## src/rtl/rr_arbiter_pkg.sv

```systemverilog
// Shared constants for the round-robin arbiter: FSM state encoding and
// default sizing used by the interface, the picker and the top level.
package rr_arb_pkg;

    localparam int N_DEF        = 8;
    localparam int IDW_DEF      = 3;
    localparam int MAX_HOLD_DEF = 16;

    localparam logic [0:0] ST_IDLE = 1'b0;
    localparam logic [0:0] ST_BUSY = 1'b1;

endpackage

```

## src/rtl/rr_arbiter_if.sv

```systemverilog
// Request/grant bundle between the requesters (master) and the arbiter (slave).
interface rr_arbiter_if
    import rr_arb_pkg::*;
#(
    parameter int N   = N_DEF,
    parameter int IDW = IDW_DEF
);

    logic [N-1:0]   req;
    logic [N-1:0]   gnt;
    logic [IDW-1:0] gnt_id;
    logic           gnt_valid;
    logic           timeout;

    modport master (output req, input gnt, gnt_id, gnt_valid, timeout);
    modport slave  (input req, output gnt, gnt_id, gnt_valid, timeout);

endinterface

```

## src/rtl/rr_arbiter_prio_pick.sv

```systemverilog
// Combinational round-robin pick: first set request at or above ptr, wrapping
// from N-1 back to 0.
module rr_prio_pick
    import rr_arb_pkg::*;
#(
    parameter int N   = N_DEF,
    parameter int IDW = IDW_DEF
) (
    input  logic [N-1:0]   req_i,
    input  logic [IDW-1:0] ptr_i,
    output logic [IDW-1:0] winner_o,
    output logic           any_o
);

    logic [2*N-1:0] req_dbl;
    logic [N-1:0]   req_rot;
    logic [IDW-1:0] offset;

    // Doubling the vector turns the rotate-right into a plain part-select.
    assign req_dbl = {req_i, req_i};
    assign req_rot = req_dbl[ptr_i +: N];

    always_comb begin
        offset = '0;
        for (int j = N - 1; j >= 0; j--) begin
            if (req_rot[j]) begin
                offset = IDW'(j);
            end
        end
    end

    // N is a power of two, so the IDW-bit add wraps mod N on its own.
    assign winner_o = offset + ptr_i;
    assign any_o    = |req_i;

endmodule

```

## src/rtl/rr_arbiter.sv

```systemverilog
// Round-robin arbiter with grant hold, bounded hold time and a mandatory
// idle cycle between consecutive grants.
module rr_arbiter
    import rr_arb_pkg::*;
#(
    parameter int N        = N_DEF,
    parameter int IDW      = IDW_DEF,
    parameter int MAX_HOLD = MAX_HOLD_DEF
) (
    input  logic         clk,
    input  logic         rst,
    rr_arbiter_if.slave  bus
);

    localparam int             HW        = (MAX_HOLD > 1) ? $clog2(MAX_HOLD) : 1;
    localparam logic [HW-1:0]  HOLD_LAST = HW'(MAX_HOLD - 1);
    localparam logic [N-1:0]   ONE_HOT0  = {{(N-1){1'b0}}, 1'b1};

    logic [0:0]     state_q,   state_d;
    logic [IDW-1:0] ptr_q,     ptr_d;
    logic [HW-1:0]  hcnt_q,    hcnt_d;
    logic [N-1:0]   gnt_q,     gnt_d;
    logic [IDW-1:0] gnt_id_q,  gnt_id_d;
    logic           timeout_q, timeout_d;

    logic [IDW-1:0] winner;
    logic           any_req;

    rr_prio_pick #(
        .N   (N),
        .IDW (IDW)
    ) u_pick (
        .req_i    (bus.req),
        .ptr_i    (ptr_q),
        .winner_o (winner),
        .any_o    (any_req)
    );

    always_comb begin
        state_d   = state_q;
        ptr_d     = ptr_q;
        hcnt_d    = hcnt_q;
        gnt_d     = gnt_q;
        gnt_id_d  = gnt_id_q;
        timeout_d = 1'b0;
        case (state_q)
            ST_IDLE: begin
                if (any_req) begin
                    gnt_d    = ONE_HOT0 << winner;
                    gnt_id_d = winner;
                    hcnt_d   = '0;
                    state_d  = ST_BUSY;
                end
            end
            default: begin
                // A drop on the last allowed cycle is an ordinary release.
                if (!bus.req[gnt_id_q] || (hcnt_q == HOLD_LAST)) begin
                    gnt_d     = '0;
                    ptr_d     = gnt_id_q + IDW'(1);
                    state_d   = ST_IDLE;
                    timeout_d = bus.req[gnt_id_q];
                end else begin
                    hcnt_d = hcnt_q + HW'(1);
                end
            end
        endcase
    end

    always_ff @(posedge clk or posedge rst) begin
        if (rst) begin
            state_q   <= ST_IDLE;
            ptr_q     <= '0;
            hcnt_q    <= '0;
            gnt_q     <= '0;
            gnt_id_q  <= '0;
            timeout_q <= 1'b0;
        end else begin
            state_q   <= state_d;
            ptr_q     <= ptr_d;
            hcnt_q    <= hcnt_d;
            gnt_q     <= gnt_d;
            gnt_id_q  <= gnt_id_d;
            timeout_q <= timeout_d;
        end
    end

    assign bus.gnt       = gnt_q;
    assign bus.gnt_id    = gnt_id_q;
    assign bus.gnt_valid = |gnt_q;
    assign bus.timeout   = timeout_q;

endmodule

```

## src/flat_wrapper.sv

```systemverilog
// flat-port wrapper written by rule: the top's interface ports become plain ports
module rr_arbiter_flat import rr_arb_pkg::*;
#(
    parameter int N        = N_DEF,
    parameter int IDW      = IDW_DEF,
    parameter int MAX_HOLD = MAX_HOLD_DEF
)
  (clk, rst, bus_req, bus_gnt, bus_gnt_id, bus_gnt_valid, bus_timeout);
  rr_arbiter_if #(.N(N), .IDW(IDW)) bus_i ();
  input  logic clk;
  input  logic rst;
  input wire logic [$bits(bus_i.req)-1:0] bus_req;
  output wire logic [$bits(bus_i.gnt)-1:0] bus_gnt;
  output wire logic [$bits(bus_i.gnt_id)-1:0] bus_gnt_id;
  output wire logic [$bits(bus_i.gnt_valid)-1:0] bus_gnt_valid;
  output wire logic [$bits(bus_i.timeout)-1:0] bus_timeout;
  assign bus_i.req = bus_req;
  assign bus_gnt = bus_i.gnt;
  assign bus_gnt_id = bus_i.gnt_id;
  assign bus_gnt_valid = bus_i.gnt_valid;
  assign bus_timeout = bus_i.timeout;
  rr_arbiter #(.N(N), .IDW(IDW), .MAX_HOLD(MAX_HOLD)) u_core (.clk(clk), .rst(rst), .bus(bus_i));
endmodule
```

## config.mk

```make
export PLATFORM = ihp-sg13g2
export DESIGN_NAME = rr_arbiter_flat
export DESIGN_NICKNAME = d
export VERILOG_FILES = /design/src/rtl/rr_arbiter_pkg.sv /design/src/rtl/rr_arbiter_if.sv /design/src/rtl/rr_arbiter_prio_pick.sv /design/src/rtl/rr_arbiter.sv /design/src/flat_wrapper.sv
export SDC_FILE = /design/constraint.sdc
export NUM_CORES = 1
export LEC_CHECK = 0
export BUFFER_PORTS_ARGS = -buffer_cell sg13g2_buf_1
export CORE_AREA = 35 35 111 114
export CTS_CLUSTER_DIAMETER = 50
export DETAILED_ROUTE_END_ITERATION = 8
export DIE_AREA = 0 0 146 149
export PLACE_DENSITY = 0.76
export SYNTH_ARGS = -nofsm -noshare
export SYNTH_HDL_FRONTEND = slang
export SYNTH_SLANG_ARGS = --single-unit
```

## constraint.sdc

```tcl
create_clock -name clk -period 1.58 [get_ports clk]
set_input_delay 0.079 -clock clk [delete_from_list [all_inputs] [get_ports clk]]
set_output_delay 0.079 -clock clk [all_outputs]
set_load 0.03 [all_outputs]
```

## ihp-sg13g2_excerpts/config.mk

```make
# Excerpt of ihp-sg13g2/config.mk
# A value set with ?= is a default, which the design's own settings replace.
export DONT_USE_CELLS += \
sg13g2_lgcp_1 \
sg13g2_sighold \
sg13g2_slgcp_1 \
sg13g2_dfrbp_2
export MIN_ROUTING_LAYER    ?= Metal2
export MAX_ROUTING_LAYER    ?= Metal5
```

## ihp-sg13g2_excerpts/tech.lef

```lef
# Excerpt of ihp-sg13g2/lef/sg13g2_tech.lef
LAYER Metal1
  TYPE ROUTING ;
  DIRECTION HORIZONTAL ;
  PITCH 0.42 ;
  WIDTH 0.16 ;
END Metal1
LAYER Metal2
  TYPE ROUTING ;
  DIRECTION VERTICAL ;
  PITCH 0.48 ;
  WIDTH 0.20 ;
END Metal2
LAYER Metal3
  TYPE ROUTING ;
  DIRECTION HORIZONTAL ;
  PITCH 0.42 ;
  WIDTH 0.20 ;
END Metal3
LAYER Metal4
  TYPE ROUTING ;
  DIRECTION VERTICAL ;
  PITCH 0.48 ;
  WIDTH 0.20 ;
END Metal4
LAYER Metal5
  TYPE ROUTING ;
  DIRECTION HORIZONTAL ;
  PITCH 0.42 ;
  WIDTH 0.20 ;
END Metal5
# Excerpt of ihp-sg13g2/lef/sg13g2_stdcell.lef
SITE CoreSite
  CLASS CORE ;
  SIZE 0.48 BY 3.78 ;
END CoreSite
```

## ihp-sg13g2_excerpts/setRC.tcl

```tcl
# Excerpt of ihp-sg13g2/setRC.tcl
# kohm/um and pF/um, for estimates until the routed wires are extracted.
set_layer_rc -layer Metal2 -resistance 2.53519E-03 -capacitance 1.69121E-04
set_layer_rc -layer Metal3 -resistance 1.54329E-03 -capacitance 1.82832E-04
set_layer_rc -layer Metal4 -resistance 6.31424E-04 -capacitance 1.66454E-04
set_layer_rc -layer Metal5 -resistance 6.84051E-04 -capacitance 8.57431E-05
set_wire_rc -signal -resistance 2.07259E-03 -capacitance 1.73072E-04
set_wire_rc -clock -resistance 2.48603E-03 -capacitance 1.44812E-04
```

## ihp-sg13g2_excerpts/cells.lib

```liberty
/* Parts of the Liberty data used for synthesis and timing (excerpt, values as in the source).
   Cells: for some kinds of gate, the type with the most total area after synthesis of the first
   run. Some cells of the worst setup path after layout of the first run are included. Delay tables
   are given for some arcs of that path. The other tables are samples, cut to their first index
   points. Other cells, attributes and tables are omitted. */
/* ihp-sg13g2/lib/sg13g2_stdcell_typ_1p20V_25C.lib */
library (sg13g2_stdcell_typ_1p20V_25C) {
  delay_model : table_lookup;
  capacitive_load_unit (1,pf);
  leakage_power_unit : "1pW";
  time_unit : "1ns";
  voltage_unit : "1V";
  nom_temperature : 25;
  nom_voltage : 1.2;
  operating_conditions (sg13g2_stdcell_typ_1p20V_25C) {
    process : 1;
    temperature : 25;
    voltage : 1.2;
  }
  lu_table_template (TIMING_DELAY_7x7ds1) {
    variable_1 : input_net_transition;
    variable_2 : total_output_net_capacitance;
  }
  power_lut_template (passive_POWER_7x1ds1) {
    variable_1 : input_transition_time;
  }
  cell (sg13g2_buf_1) {
    area : 7.2576;
    pin (X) {
      direction : "output";
      function : "A";
      timing () {
        related_pin : "A";
        timing_sense : positive_unate;
        timing_type : combinational;
        cell_fall (TIMING_DELAY_7x7ds1) {
          index_1 ("0.0186, 0.0966, 0.174, 0.3294, 0.6408, 1.263, 2.5074");
          index_2 ("0.001, 0.0234, 0.039, 0.0648, 0.108, 0.18, 0.3");
          values ( \
            "0.0526983, 0.107891, 0.142774, 0.200168, 0.296146, 0.455843, 0.722237", \
            "0.0854813, 0.142136, 0.177085, 0.234525, 0.330515, 0.491617, 0.756459", \
            "0.105421, 0.163464, 0.198522, 0.256115, 0.352066, 0.511884, 0.778005", \
            "0.132725, 0.194589, 0.229552, 0.287209, 0.383192, 0.54323, 0.809102", \
            "0.16867, 0.237272, 0.27227, 0.32979, 0.425438, 0.585066, 0.851331", \
            "0.212305, 0.292907, 0.329177, 0.387075, 0.482603, 0.641712, 0.908017", \
            "0.262584, 0.362418, 0.402889, 0.463657, 0.559591, 0.719389, 0.985341" \
          );
        }
      }
    }
    pin (A) {
      direction : "input";
      capacitance : 0.00226339;
      rise_capacitance : 0.00229273;
      fall_capacitance : 0.00223405;
    }
  }
  cell (sg13g2_dfrbpq_1) {
    area : 48.9888;
    cell_leakage_power : 510.516;
    pin (Q) {
      direction : "output";
      function : "IQ";
    }
    pin (CLK) {
      direction : "input";
      capacitance : 0.00276968;
      rise_capacitance : 0.00296935;
      fall_capacitance : 0.00253673;
      internal_power () {
        rise_power (passive_POWER_7x1ds1) {
          index_1 ("0.0186, 0.0966, 0.174");
          values ( \
            "0.0110468, 0.0106605, 0.0106869" \
          );
        }
      }
    }
    pin (D) {
      direction : "input";
      capacitance : 0.00141962;
      rise_capacitance : 0.00140953;
      fall_capacitance : 0.00142972;
    }
    pin (RESET_B) {
      direction : "input";
      capacitance : 0.00508666;
      rise_capacitance : 0.00509659;
      fall_capacitance : 0.00507838;
    }
    ff (IQ,IQN) {
      clear : "RESET_B'";
      clocked_on : "CLK";
      next_state : "D";
    }
  }
  cell (sg13g2_dfrbpq_2) {
    area : 50.8032;
    pin (Q) {
      direction : "output";
      function : "IQ";
      timing () {
        related_pin : "CLK";
        timing_sense : non_unate;
        timing_type : rising_edge;
        cell_rise (TIMING_DELAY_7x7ds1) {
          index_1 ("0.0186, 0.0966, 0.174, 0.3294, 0.6408, 1.263, 2.5074");
          index_2 ("0.001, 0.0468, 0.078, 0.1296, 0.216, 0.36, 0.6");
          values ( \
            "0.167479, 0.239245, 0.282804, 0.354412, 0.474129, 0.673521, 1.006", \
            "0.205028, 0.276785, 0.320311, 0.392013, 0.511729, 0.711206, 1.04357", \
            "0.230715, 0.302456, 0.345941, 0.417511, 0.537241, 0.736556, 1.0695", \
            "0.269105, 0.340814, 0.384362, 0.455974, 0.575667, 0.774967, 1.10725", \
            "0.3243, 0.396061, 0.439583, 0.511148, 0.630938, 0.830225, 1.16242", \
            "0.400433, 0.47233, 0.515871, 0.587529, 0.707205, 0.906748, 1.23883", \
            "0.502744, 0.575123, 0.618683, 0.690349, 0.810033, 1.00941, 1.34157" \
          );
        }
      }
    }
    pin (CLK) {
      direction : "input";
      capacitance : 0.00277906;
      rise_capacitance : 0.00297907;
      fall_capacitance : 0.00254571;
    }
    pin (D) {
      direction : "input";
      capacitance : 0.00142328;
      rise_capacitance : 0.00141333;
      fall_capacitance : 0.00143324;
    }
    pin (RESET_B) {
      direction : "input";
      capacitance : 0.00513072;
      rise_capacitance : 0.00514108;
      fall_capacitance : 0.00512209;
    }
    ff (IQ,IQN) {
      clear : "RESET_B'";
      clocked_on : "CLK";
      next_state : "D";
    }
  }
  cell (sg13g2_mux4_1) {
    area : 38.1024;
    cell_leakage_power : 464.975;
    pin (X) {
      direction : "output";
      function : "(A0*(!S0*!S1))+(A1*(S0*!S1))+(A2*(!S0*S1))+(A3*(S0*S1))";
    }
    pin (A0) {
      direction : "input";
      capacitance : 0.0027824;
      rise_capacitance : 0.00282588;
      fall_capacitance : 0.00273892;
    }
    pin (A1) {
      direction : "input";
      capacitance : 0.00275974;
      rise_capacitance : 0.00280055;
      fall_capacitance : 0.00271894;
    }
    pin (A2) {
      direction : "input";
      capacitance : 0.00278105;
      rise_capacitance : 0.0028228;
      fall_capacitance : 0.0027393;
    }
    pin (A3) {
      direction : "input";
      capacitance : 0.00284281;
      rise_capacitance : 0.00288339;
      fall_capacitance : 0.00280222;
    }
    pin (S0) {
      direction : "input";
      capacitance : 0.00824878;
      rise_capacitance : 0.00983066;
      fall_capacitance : 0.0066669;
    }
    pin (S1) {
      direction : "input";
      capacitance : 0.00501805;
      rise_capacitance : 0.0050733;
      fall_capacitance : 0.0049628;
    }
  }
  cell (sg13g2_o21ai_1) {
    area : 9.072;
    cell_leakage_power : 126.64;
    pin (Y) {
      direction : "output";
      function : "!((A1+A2)*B1)";
    }
    pin (A1) {
      direction : "input";
      capacitance : 0.00337155;
      rise_capacitance : 0.00346418;
      fall_capacitance : 0.00327892;
    }
    pin (A2) {
      direction : "input";
      capacitance : 0.0033406;
      rise_capacitance : 0.00352754;
      fall_capacitance : 0.00315366;
    }
    pin (B1) {
      direction : "input";
      capacitance : 0.00320963;
      rise_capacitance : 0.00329962;
      fall_capacitance : 0.00311964;
    }
  }
}
```

Cells and area after synthesis of the first run, for the excerpt's cell types
cells by type
  cell                           number  area (µm²)
  dfrbpq_1                       20      979.8
  mux4_1                         8       304.8
  o21ai_1                        21      190.5
  buf_1                          1       7.3
  types not in the excerpt (29)  132     1453.2
  all cells                      182     2935.5

Cell delays on the worst setup path of the routed design of the first run
With extracted wires. A load is pins plus wire; the timer also models wire resistance, so a delay can differ from the table's value at that load.

start of the path
  path kind = reg-to-reg
  clock arrival at the launching flip-flop = 0.1848 ns

arc by arc
  cell      arc       transitions   input wire delay (ns)  input transition (ns)  fanout  output load (pF)  cell delay (ns)
  dfrbpq_2  CLK -> Q  rise -> rise  0.0000                 0.0433                 5       0.0271            0.2202
  buf_8     A -> X    rise -> rise  0.0002                 0.0664                 6       0.0359            0.0927
  mux2_2    S -> X    rise -> fall  0.0003                 0.0322                 5       0.0288            0.2134
  nor4_2    B -> Y    fall -> rise  0.0002                 0.0762                 1       0.0050            0.1491
  o21ai_1   A2 -> Y   rise -> fall  0.0000                 0.1089                 2       0.0104            0.1101
  buf_1     A -> X    fall -> fall  0.0001                 0.0815                 1       0.0051            0.0894
  a221oi_1  B2 -> Y   fall -> rise  0.0001                 0.0272                 2       0.0100            0.1908
  and2_1    B -> X    rise -> rise  0.0001                 0.1862                 2       0.0071            0.1446
  a22oi_1   B2 -> Y   rise -> fall  0.0000                 0.0443                 2       0.0135            0.0982
  xnor2_1   B -> Y    fall -> rise  0.0002                 0.1202                 4       0.0174            0.1874
  a21o_1    A1 -> X   rise -> rise  0.0001                 0.1837                 1       0.0038            0.1534

end of the path
  arrival time = 1.8355 ns
  required time = 1.6506 ns
  setup slack = -0.1850 ns

==> results of run 1 <==
[cell usage in the layout (no fill, tap or decap), drive strengths merged, types with 8 or more instances in the layout]
cell,Yosys,routed
buf,7,78
nand2,22,22
o21ai,21,21
dfrbpq,20,20
nor2,12,12
mux2,11,11
inv,10,10
nor4,9,9
mux4,8,8
a21oi,8,8
[worst max path at each step]
| stage | from | to | depth (start not counted) |
|---|---|---|---|
| 2_1_floorplan | u_core.ptr_q[0] | u_core.bus.gnt[7] | 10 |
| 3_3_place_gp | u_core.ptr_q[0] | u_core.bus.gnt[7] | 9 |
| 3_5_place_dp | u_core.ptr_q[0] | u_core.bus.gnt[7] | 9 |
| 4_1_cts | u_core.ptr_q[0] | u_core.bus.gnt[7] | 9 |
| 5_1_grt | u_core.ptr_q[0] | u_core.bus.gnt[7] | 10 |
| 6_report | u_core.ptr_q[0] | u_core.bus.gnt[7] | 10 |
[power by group]
group	total (mW)	switching, mW	internal, mW
clock network	0.260	0.122	0.138
registers	1.04	0.105	0.940
logic	1.92	1.00	0.921
total	3.23	1.23	2.00
[critical path, cell delays in order, from the launching register on]
cell and delay [ps]:
dfrbpq_2 220, buf_8 90, mux2_2 210, nor4_2 150
o21ai_1 110, buf_1 90, a221oi_1 190, and2_1 140
a22oi_1 100, xnor2_1 190, a21o_1 150
[logic make-up after synthesis]
family | count (synthesis) | synth area share (%)
multiplexers | 19 | 17.6
XOR/XNOR | 8 | 3.96
AO/OA/AOI/OAI | 37 | 12.4
buffers and inverters | 17 | 7.54
flip-flops | 20 | 33.4
AND/OR/NAND/NOR | 81 | 25.2
[layout make-up]
cell class	instances	share of cell area, %
Multi-Input combinational cell	145	50.9
Sequential cell	20	28.5
Timing Repair Buffer	70	16.2
Clock buffer	8	2.74
Inverter	10	1.63
[layer usage]
metal	up-vias	track usage, %	part of all wire, %
Metal4	2	0.165	8.9
Metal3	84	6.59	48
Metal1	823	-	-
Metal5	-	0	0.13
Metal2	722	8.45	43
[registers in the layout, indices dropped and copies added (netlist names)]
name / count
u_core.bus.gnt: 8
u_core.bus.gnt_id: 3
u_core.bus.timeout: 1
u_core.hcnt_q: 4
u_core.ptr_q: 3
u_core.state_q: 1
[repair_timing]
| action | CTS | global route |
|---|---|---|
| setup buffers | 20 | 5 |
| pin swaps | 10 | 13 |
| setup endpoints to repair | 8 | 11 |
| resized for setup | 1 | 7 |
==> flow_summary.json, run 1 <==
{
  "run_status": "complete, but fails checks",
  "failed_checks": "setup timing",
  "clk_pin_slew_ps": 50,
  "tightest_slew_ps": 298,
  "multiInputGateArea_um2": 1750,
  "yosysTopAreaCellShare_pct": 33.4,
  "fmax_mhz": 567,
  "fin_crit_sh_pct": 112,
  "yosys_warnings": 1,
  "area.growth.synth_to_final_pct": 17.3,
  "post-route-min-period_ps": 1760,
  "dp_slack_ps": -83.3,
  "start_util_pct": 51.2,
  "drive_gt1_share_pct": 11.5,
  "drc": 0,
  "overflow": 0,
  "synth_nets": 192,
  "setup_viol": 11,
  "yosys-top-cells-count": "nand2_1 (22), o21ai_1 (21), dfrbpq_1 (20)",
  "core_um2": 5730,
  "grtUsageTotal_pct": 3.75,
  "hold_buffers": 0,
  "drv_fanout": 0,
  "critical_path_class": "reg2reg",
  "antenna_found_initial": 0,
  "synthMostInstantiatedCell": "nand2_1",
  "finish.instance_area_um2": 3440,
  "grt_pass1_vias": 1564,
  "cts_num_sinks": 20,
  "holdCritPathClass": "in2async",
  "postRouteAntennaNets": 0,
  "numPortBuffers": 22,
  "dr.first_iter.drc_count": 107,
  "tritoncts": "done",
  "ys_seq_elements": 20,
  "syn_area_um2": 2940,
  "clk_path_buf_depth": 2,
  "ios": 23,
  "wirelength_um": 6150,
  "vias": 1631,
  "clock_latency_ps": 190,
  "placed_cells": 222,
  "wire_per_inst_um": 24.3,
  "setup_ws_ps": -185,
  "grt_max_degree": 9,
  "grt_pass1_wl_um": 9490,
  "avgSynthCellArea_um2": 16.1,
  "drv_slew": 0,
  "synth_area_leader_cell": "dfrbpq_1",
  "first_pass_iters": 4,
  "synth.area.top_cells": "dfrbpq_1 (33%), mux4_1 (10%), o21ai_1 (6.5%)",
  "fin_util_pct": 60.1,
  "vias_per_cell": 6.45,
  "fin_tns_setup_ps": -1450,
  "die_w_um": 146,
  "route.layer.metal2.wl_um": 2640,
  "critPathLaunchType": "register",
  "die_h_um": 149,
  "antennaDiodeCount": 0,
  "cts-root-buf": "buf_4",
  "arrival_ps": 1840,
  "hold_viol_final": 0,
  "netlist_instances": 182,
  "ir_drop_uv": 11900,
  "rr_endpoint": "u_core.bus.gnt[7]",
  "placedInstanceArea_um2": 3140,
  "finalNetCount": 262,
  "die_area_um2": 21800,
  "power.density_nw_per_um2": 938,
  "tap_cells": 0,
  "cp_max_fo": 6,
  "r2r_start": "u_core.ptr_q[0]",
  "regToRegSetupSlack_ps": -180,
  "worstPathRequired_ps": 1650,
  "critPathCaptureType": "register",
  "seqCellArea_um2": 982,
  "seq_area_frac_synth_pct": 33.4,
  "hold_ws_ps": 192,
  "num_rows": 20,
  "rsz0062_at_grt": "yes",
  "fin_total_pwr_mw": 3.23,
  "reg2regPathDepth": 10,
  "leakagePower_nw": 162,
  "slew-limit-headroom_pct": 88.1,
  "synth_top_flop_cell": "dfrbpq_1",
  "fill_cells": 303,
  "dp.final_hpwl_um": 4480,
  "wl_metal4_um": 545,
  "synth_cell_types": 33,
  "gp_congestion": 0.527,
  "cap_violations": 0,
  "fin_skew_ps": 9.62,
  "fin_cells": 253,
  "cts_buffers": 5,
  "dr_wl_metal3_um": 2950,
  "htree_num_levels": 2
}
No activity file was read; power rests on OpenSTA's default activity.
==> inputs of run 2 (changes only) <==
Settings changed: CTS_BUF_LIST from default to sg13g2_buf_4 sg13g2_buf_8 sg13g2_buf_16.
==> run 2 against run 1 <==
The run still ends with setup timing unresolved. Critical path depth unchanged. Fmax up 3.1%. Cell count is 2.0% higher. Setup slack gained 53 ps. Clock skew shrank 1.3 ps. Non-clock buffer count grew 5. Combinational power rose by 8%. Largest cell class unchanged.
==> flow_summary.json, run 2 (synthesis results as in run 1) <==
{
  "critPathCaptureType": "register",
  "antenna_found_initial": 0,
  "cp_max_fo": 6,
  "post-route-min-period_ps": 1710,
  "p_sw_share_pct": 38.7,
  "die_area_um2": 21800,
  "vias": 1748,
  "start_util_pct": 51.2,
  "seqPwrFrac_pct": 31.1,
  "cap_violations": 0,
  "drc": 0,
  "hold_viol_final": 0,
  "multiInputGateArea_um2": 1780,
  "slew-limit-headroom_pct": 88.1,
  "antennaDiodeCount": 0,
  "fin_util_pct": 61.7,
  "cts_num_sinks": 20,
  "numPortBuffers": 22,
  "tap_cells": 0,
  "gp_congestion": 0.527,
  "largest_reg_flops": 8,
  "p_switching_mw": 1.30,
  "postRouteAntennaNets": 0,
  "clock_latency_ps": 190,
  "ios": 23,
  "p_int_mw": 2.06,
  "area.growth.synth_to_final_pct": 20.6,
  "critPathLaunchType": "register",
  "drive_gt1_share_pct": 13.2,
  "drv_fanout": 0,
  "critPathMaxStageDelay_ps": 220,
  "tritoncts": "done",
  "cp_slowest_cell": "dfrbpq_2",
  "arrival_ps": 1780,
  "fmax_mhz": 584,
  "fill_cells": 295,
  "leakagePower_nw": 157,
  "fin_crit_sh_pct": 108,
  "fin_total_pwr_mw": 3.36,
  "setup_ws_ps": -132,
  "grt_pass1_vias": 1547,
  "grtUsageTotal_pct": 3.69,
  "mostFrequentLayoutCells": "buf_1 (66), o21ai_1 (21), nand2_1 (20), dfrbpq_1 (19), inv_1 (12)",
  "htree_num_levels": 2,
  "dr.first_iter.drc_count": 114,
  "crit_top_cell": "buf_8",
  "first_pass_iters": 4,
  "grt_pass1_wl_um": 9370,
  "final_common_cell": "buf_1",
  "fin_skew_ps": 8.32,
  "drv_slew": 0,
  "cp_cell_sequence": "buf_8, mux2_2, buf_8, nor2_2, o21ai_1, a221oi_1, and2_1, a22oi_1, xnor2_1, a21o_1",
  "dp_slack_ps": -83.3,
  "finalNetCount": 267,
  "holdCritPathClass": "in2async",
  "cts_buffers": 5,
  "worstPathRequired_ps": 1650,
  "power.density_nw_per_um2": 949,
  "cts-root-buf": "buf_4",
  "vias_per_cell": 6.78,
  "pwr-share-clk_pct": 7.3,
  "tightest_slew_ps": 297,
  "hold_buffers": 0,
  "overflow": 0,
  "run_status": "complete, but fails checks",
  "grt_max_degree": 9,
  "ir_drop_uv": 8260,
  "critical_path_class": "reg2reg",
  "combPwrFrac_pct": 61.6,
  "hold_ws_ps": 191,
  "seqCellArea_um2": 982,
  "setup_viol": 11,
  "core_um2": 5730,
  "failed_checks": "setup timing",
  "rsz0062_at_grt": "yes",
  "wire_per_inst_um": 26.4,
  "clk_pin_slew_ps": 50,
  "num_rows": 20,
  "wirelength_um": 6820,
  "clk_path_buf_depth": 2,
  "die_h_um": 149,
  "die_w_um": 146,
  "dp.final_hpwl_um": 4480
}
[run 2: timing repair]
item	4_1_cts	5_1_grt
setup buffers	18	13
endpoints found under the setup margin	8	11
pin swaps	10	19
resized for setup	1	14
[run 2: layout make-up]
cell class / count / area share, %
Timing Repair Buffer: 75 / 17.8
Inverter: 10 / 1.59
Multi-Input combinational cell: 145 / 50.4
Clock buffer: 5 / 2.05
Sequential cell: 20 / 27.7
Clock inverter: 3 / 0.461
[run 2: worst max-delay path: cells and delay by family (launching register included)]
kind	cells	cell delay, ps
compound gates	4	560
flops	1	220
mux	1	220
simple gates	2	220
buf+inv	2	190
xor+xnor	1	190
[run 2: per-stage QoR]
step | setup TNS, ps | instances | area [µm²]
finish | -1050 | 258 | 3540
global route | -1890 | 258 | 3540
global placement | -244 | 222 | 3140
CTS | -375 | 248 | 3370
floorplan | -1.84 | 182 | 2940
detailed placement | -423 | 222 | 3140
[run 2: path summary, 6_finish.rpt]
check,startpoint,to,slack [ps],depth (start not counted)
setup / recovery,u_core.ptr_q[0],u_core.bus.gnt[7],-130,10
hold / removal,rst,u_core.hcnt_q[1],190,2
setup reg to reg,u_core.ptr_q[0],u_core.bus.gnt[7],-130,10
hold reg to reg,u_core.bus.gnt[4],u_core.bus.gnt[4],290,2
max in group asynchronous,rst,u_core.bus.gnt_id[1],1060,3
min in group clk,u_core.bus.gnt[4],u_core.bus.gnt[4],290,2
[run 2: power by group through the flow]
stage	Clock (mW)	Combinational, mW	Sequential (mW)
3_3_place_gp	0	1.69	1.05
5_1_grt	0.275	2.22	1.06
6_report	0.246	2.07	1.05
2_1_floorplan	0	1.37	1.10
3_5_place_dp	0	1.70	1.06
4_1_cts	0.254	1.81	1.04
[run 2: per-layer routing]
layer	global-route usage, %	up-vias	wire length, µm
Metal1	-	834	-
Metal2	8.39	787	3000
Metal3	6.55	127	3050
Metal4	0	0	767
Metal5	0	-	0
==> inputs of run 3 (changes only) <==
Settings changed: SETUP_SLACK_MARGIN from default to 0.5.
==> run 3 against run 2 <==
The flow still finishes with violations (setup timing). Utilization decreased by 2.8 points. Non-clock buffer count decreased by 20. Clock power decreased by 3%. Worst hold slack got worse by 4.4 ps. Wire length decreased by 15%. Clock-buffer cell count unchanged.
==> flow_summary.json, run 3 (synthesis results as in run 1) <==
{
  "tap_cells": 0,
  "critPathLaunchType": "register",
  "tightest_slew_ps": 291,
  "slew-limit-headroom_pct": 88.4,
  "cp_max_fo": 7,
  "gp_congestion": 0.528,
  "tritoncts": "done",
  "critPathCaptureType": "register",
  "final_common_cell": "buf_1",
  "drv_slew": 0,
  "critical_path_class": "reg2reg",
  "die_area_um2": 21800,
  "run_status": "complete, but fails checks",
  "ir_drop_uv": 10300,
  "placedInstanceArea_um2": 3120,
  "power.density_nw_per_um2": 972,
  "regToRegSetupSlack_ps": -100,
  "r2r_start": "u_core.ptr_q[0]",
  "vias_per_cell": 6.38,
  "seqPwrFrac_pct": 31.7,
  "reg2regPathDepth": 9,
  "drive_gt1_share_pct": 14.3,
  "fin_cells": 237,
  "drc": 0,
  "grtUsageTotal_pct": 3.52,
  "finalNetCount": 247,
  "dr.first_iter.drc_count": 58,
  "cap_violations": 0,
  "arrival_ps": 1750,
  "finish.instance_area_um2": 3380,
  "p_sw_share_pct": 37.3,
  "hold_buffers": 0,
  "first_pass_iters": 4,
  "die_h_um": 149,
  "antennaDiodeCount": 0,
  "p_int_mw": 2.06,
  "worstPathRequired_ps": 1660,
  "core_um2": 5730,
  "hold_viol_final": 0,
  "pwr-share-clk_pct": 7.3,
  "rsz0062_at_grt": "yes",
  "combPwrFrac_pct": 61.0,
  "ios": 23,
  "overflow": 0,
  "die_w_um": 146,
  "clk_pin_slew_ps": 50,
  "holdCritPathClass": "in2async",
  "drv_fanout": 0,
  "cts_num_sinks": 20,
  "fin_skew_ps": 8.70,
  "cts-root-buf": "buf_4",
  "numPortBuffers": 22,
  "post-route-min-period_ps": 1680,
  "rr_endpoint": "u_core.bus.gnt[7]",
  "mostFrequentLayoutCells": "buf_1 (47), o21ai_1 (21), nand2_1 (18), dfrbpq_1 (18), nor2_1 (12)",
  "antenna_found_initial": 0,
  "leakagePower_nw": 167,
  "dp.final_hpwl_um": 4540,
  "cts_buffers": 5,
  "hold_ws_ps": 187,
  "failed_checks": "setup timing",
  "largest_reg_flops": 8,
  "htree_num_levels": 2,
  "p_switching_mw": 1.22,
  "setup_viol": 10,
  "vias": 1511,
  "grt_pass1_wl_um": 8830,
  "area.growth.synth_to_final_pct": 15.1,
  "postRouteAntennaNets": 0,
  "placed_cells": 218,
  "wirelength_um": 5760,
  "grt_max_degree": 9,
  "setup_ws_ps": -95.7,
  "fmax_mhz": 597,
  "clk_path_buf_depth": 2,
  "grt_pass1_vias": 1488,
  "wire_per_inst_um": 24.3,
  "fin_crit_sh_pct": 106,
  "num_rows": 20,
  "fin_total_pwr_mw": 3.28,
  "clock_latency_ps": 190,
  "start_util_pct": 51.2
}
[run 3: area by class of cell]
class | instances | area (µm²)
clock inverters | 2 | 10.9
fillers | 311 | 2360
multi-input cells | 145 | 1760
clock buffers | 5 | 72.6
inverters | 10 | 56.2
flip-flops and latches | 20 | 983
repair buffers | 55 | 499
[run 3: layer usage]
| layer | part of all wire (%) | wire length, µm | track usage, % |
|---|---|---|---|
| Metal5 | 0 | 0 | 0 |
| Metal2 | 48 | 2780 | 7.75 |
| Metal4 | 1.8 | 103 | 0 |
| Metal3 | 50 | 2880 | 6.47 |
[run 3: power by group through the flow]
stage / combinational, mW / sequential (mW) / clock, mW
6_report: 2.00 / 1.04 / 0.239
5_1_grt: 2.17 / 1.05 / 0.268
4_1_cts: 1.88 / 1.04 / 0.250
3_5_place_dp: 1.73 / 1.06 / 0
3_3_place_gp: 1.71 / 1.05 / 0
2_1_floorplan: 1.38 / 1.11 / 0
[run 3: through the flow]
stage               util (%)  worst slack [ps]  setup TNS, ps
floorplan                  -             -1.84          -1.84
global placement        54.5             -39.4           -106
detailed placement      54.5             -94.0           -556
CTS                     57.6             -97.1           -579
global route            58.9              -189          -1580
finish                  58.9             -95.7           -571
[run 3: worst max-delay path by stage]
| stage | start | to | slack, ps | cells after the start |
|---|---|---|---|---|
| after global placement | u_core.ptr_q[0] | u_core.bus.gnt[7] | -40 | 9 |
| final | u_core.ptr_q[0] | u_core.bus.gnt[7] | -100 | 9 |
| after CTS | u_core.ptr_q[0] | u_core.bus.gnt_id[2] | -100 | 9 |
| after detailed placement | u_core.ptr_q[0] | u_core.bus.gnt_id[2] | -90 | 9 |
| after floorplan | u_core.ptr_q[0] | u_core.bus.gnt[7] | -2 | 10 |
| after global routing | u_core.ptr_q[0] | u_core.bus.gnt[5] | -190 | 10 |
[run 3: worst max-delay path, stage by stage, from the launching register on]
cell	delay, ps
dfrbpq_2	220
buf_8	90
mux2_2	220
nor4_1	130
or4_1	140
a221oi_1	80
nand2b_2	140
a22oi_1	170
xnor2_1	220
a21o_1	150
[run 3: repair_timing]
action / CTS / global route
setup buffers: 7 / 5
pin swaps: 7 / 8
gates resized for setup: 7 / 5
endpoints found under the setup margin: 19 / 20
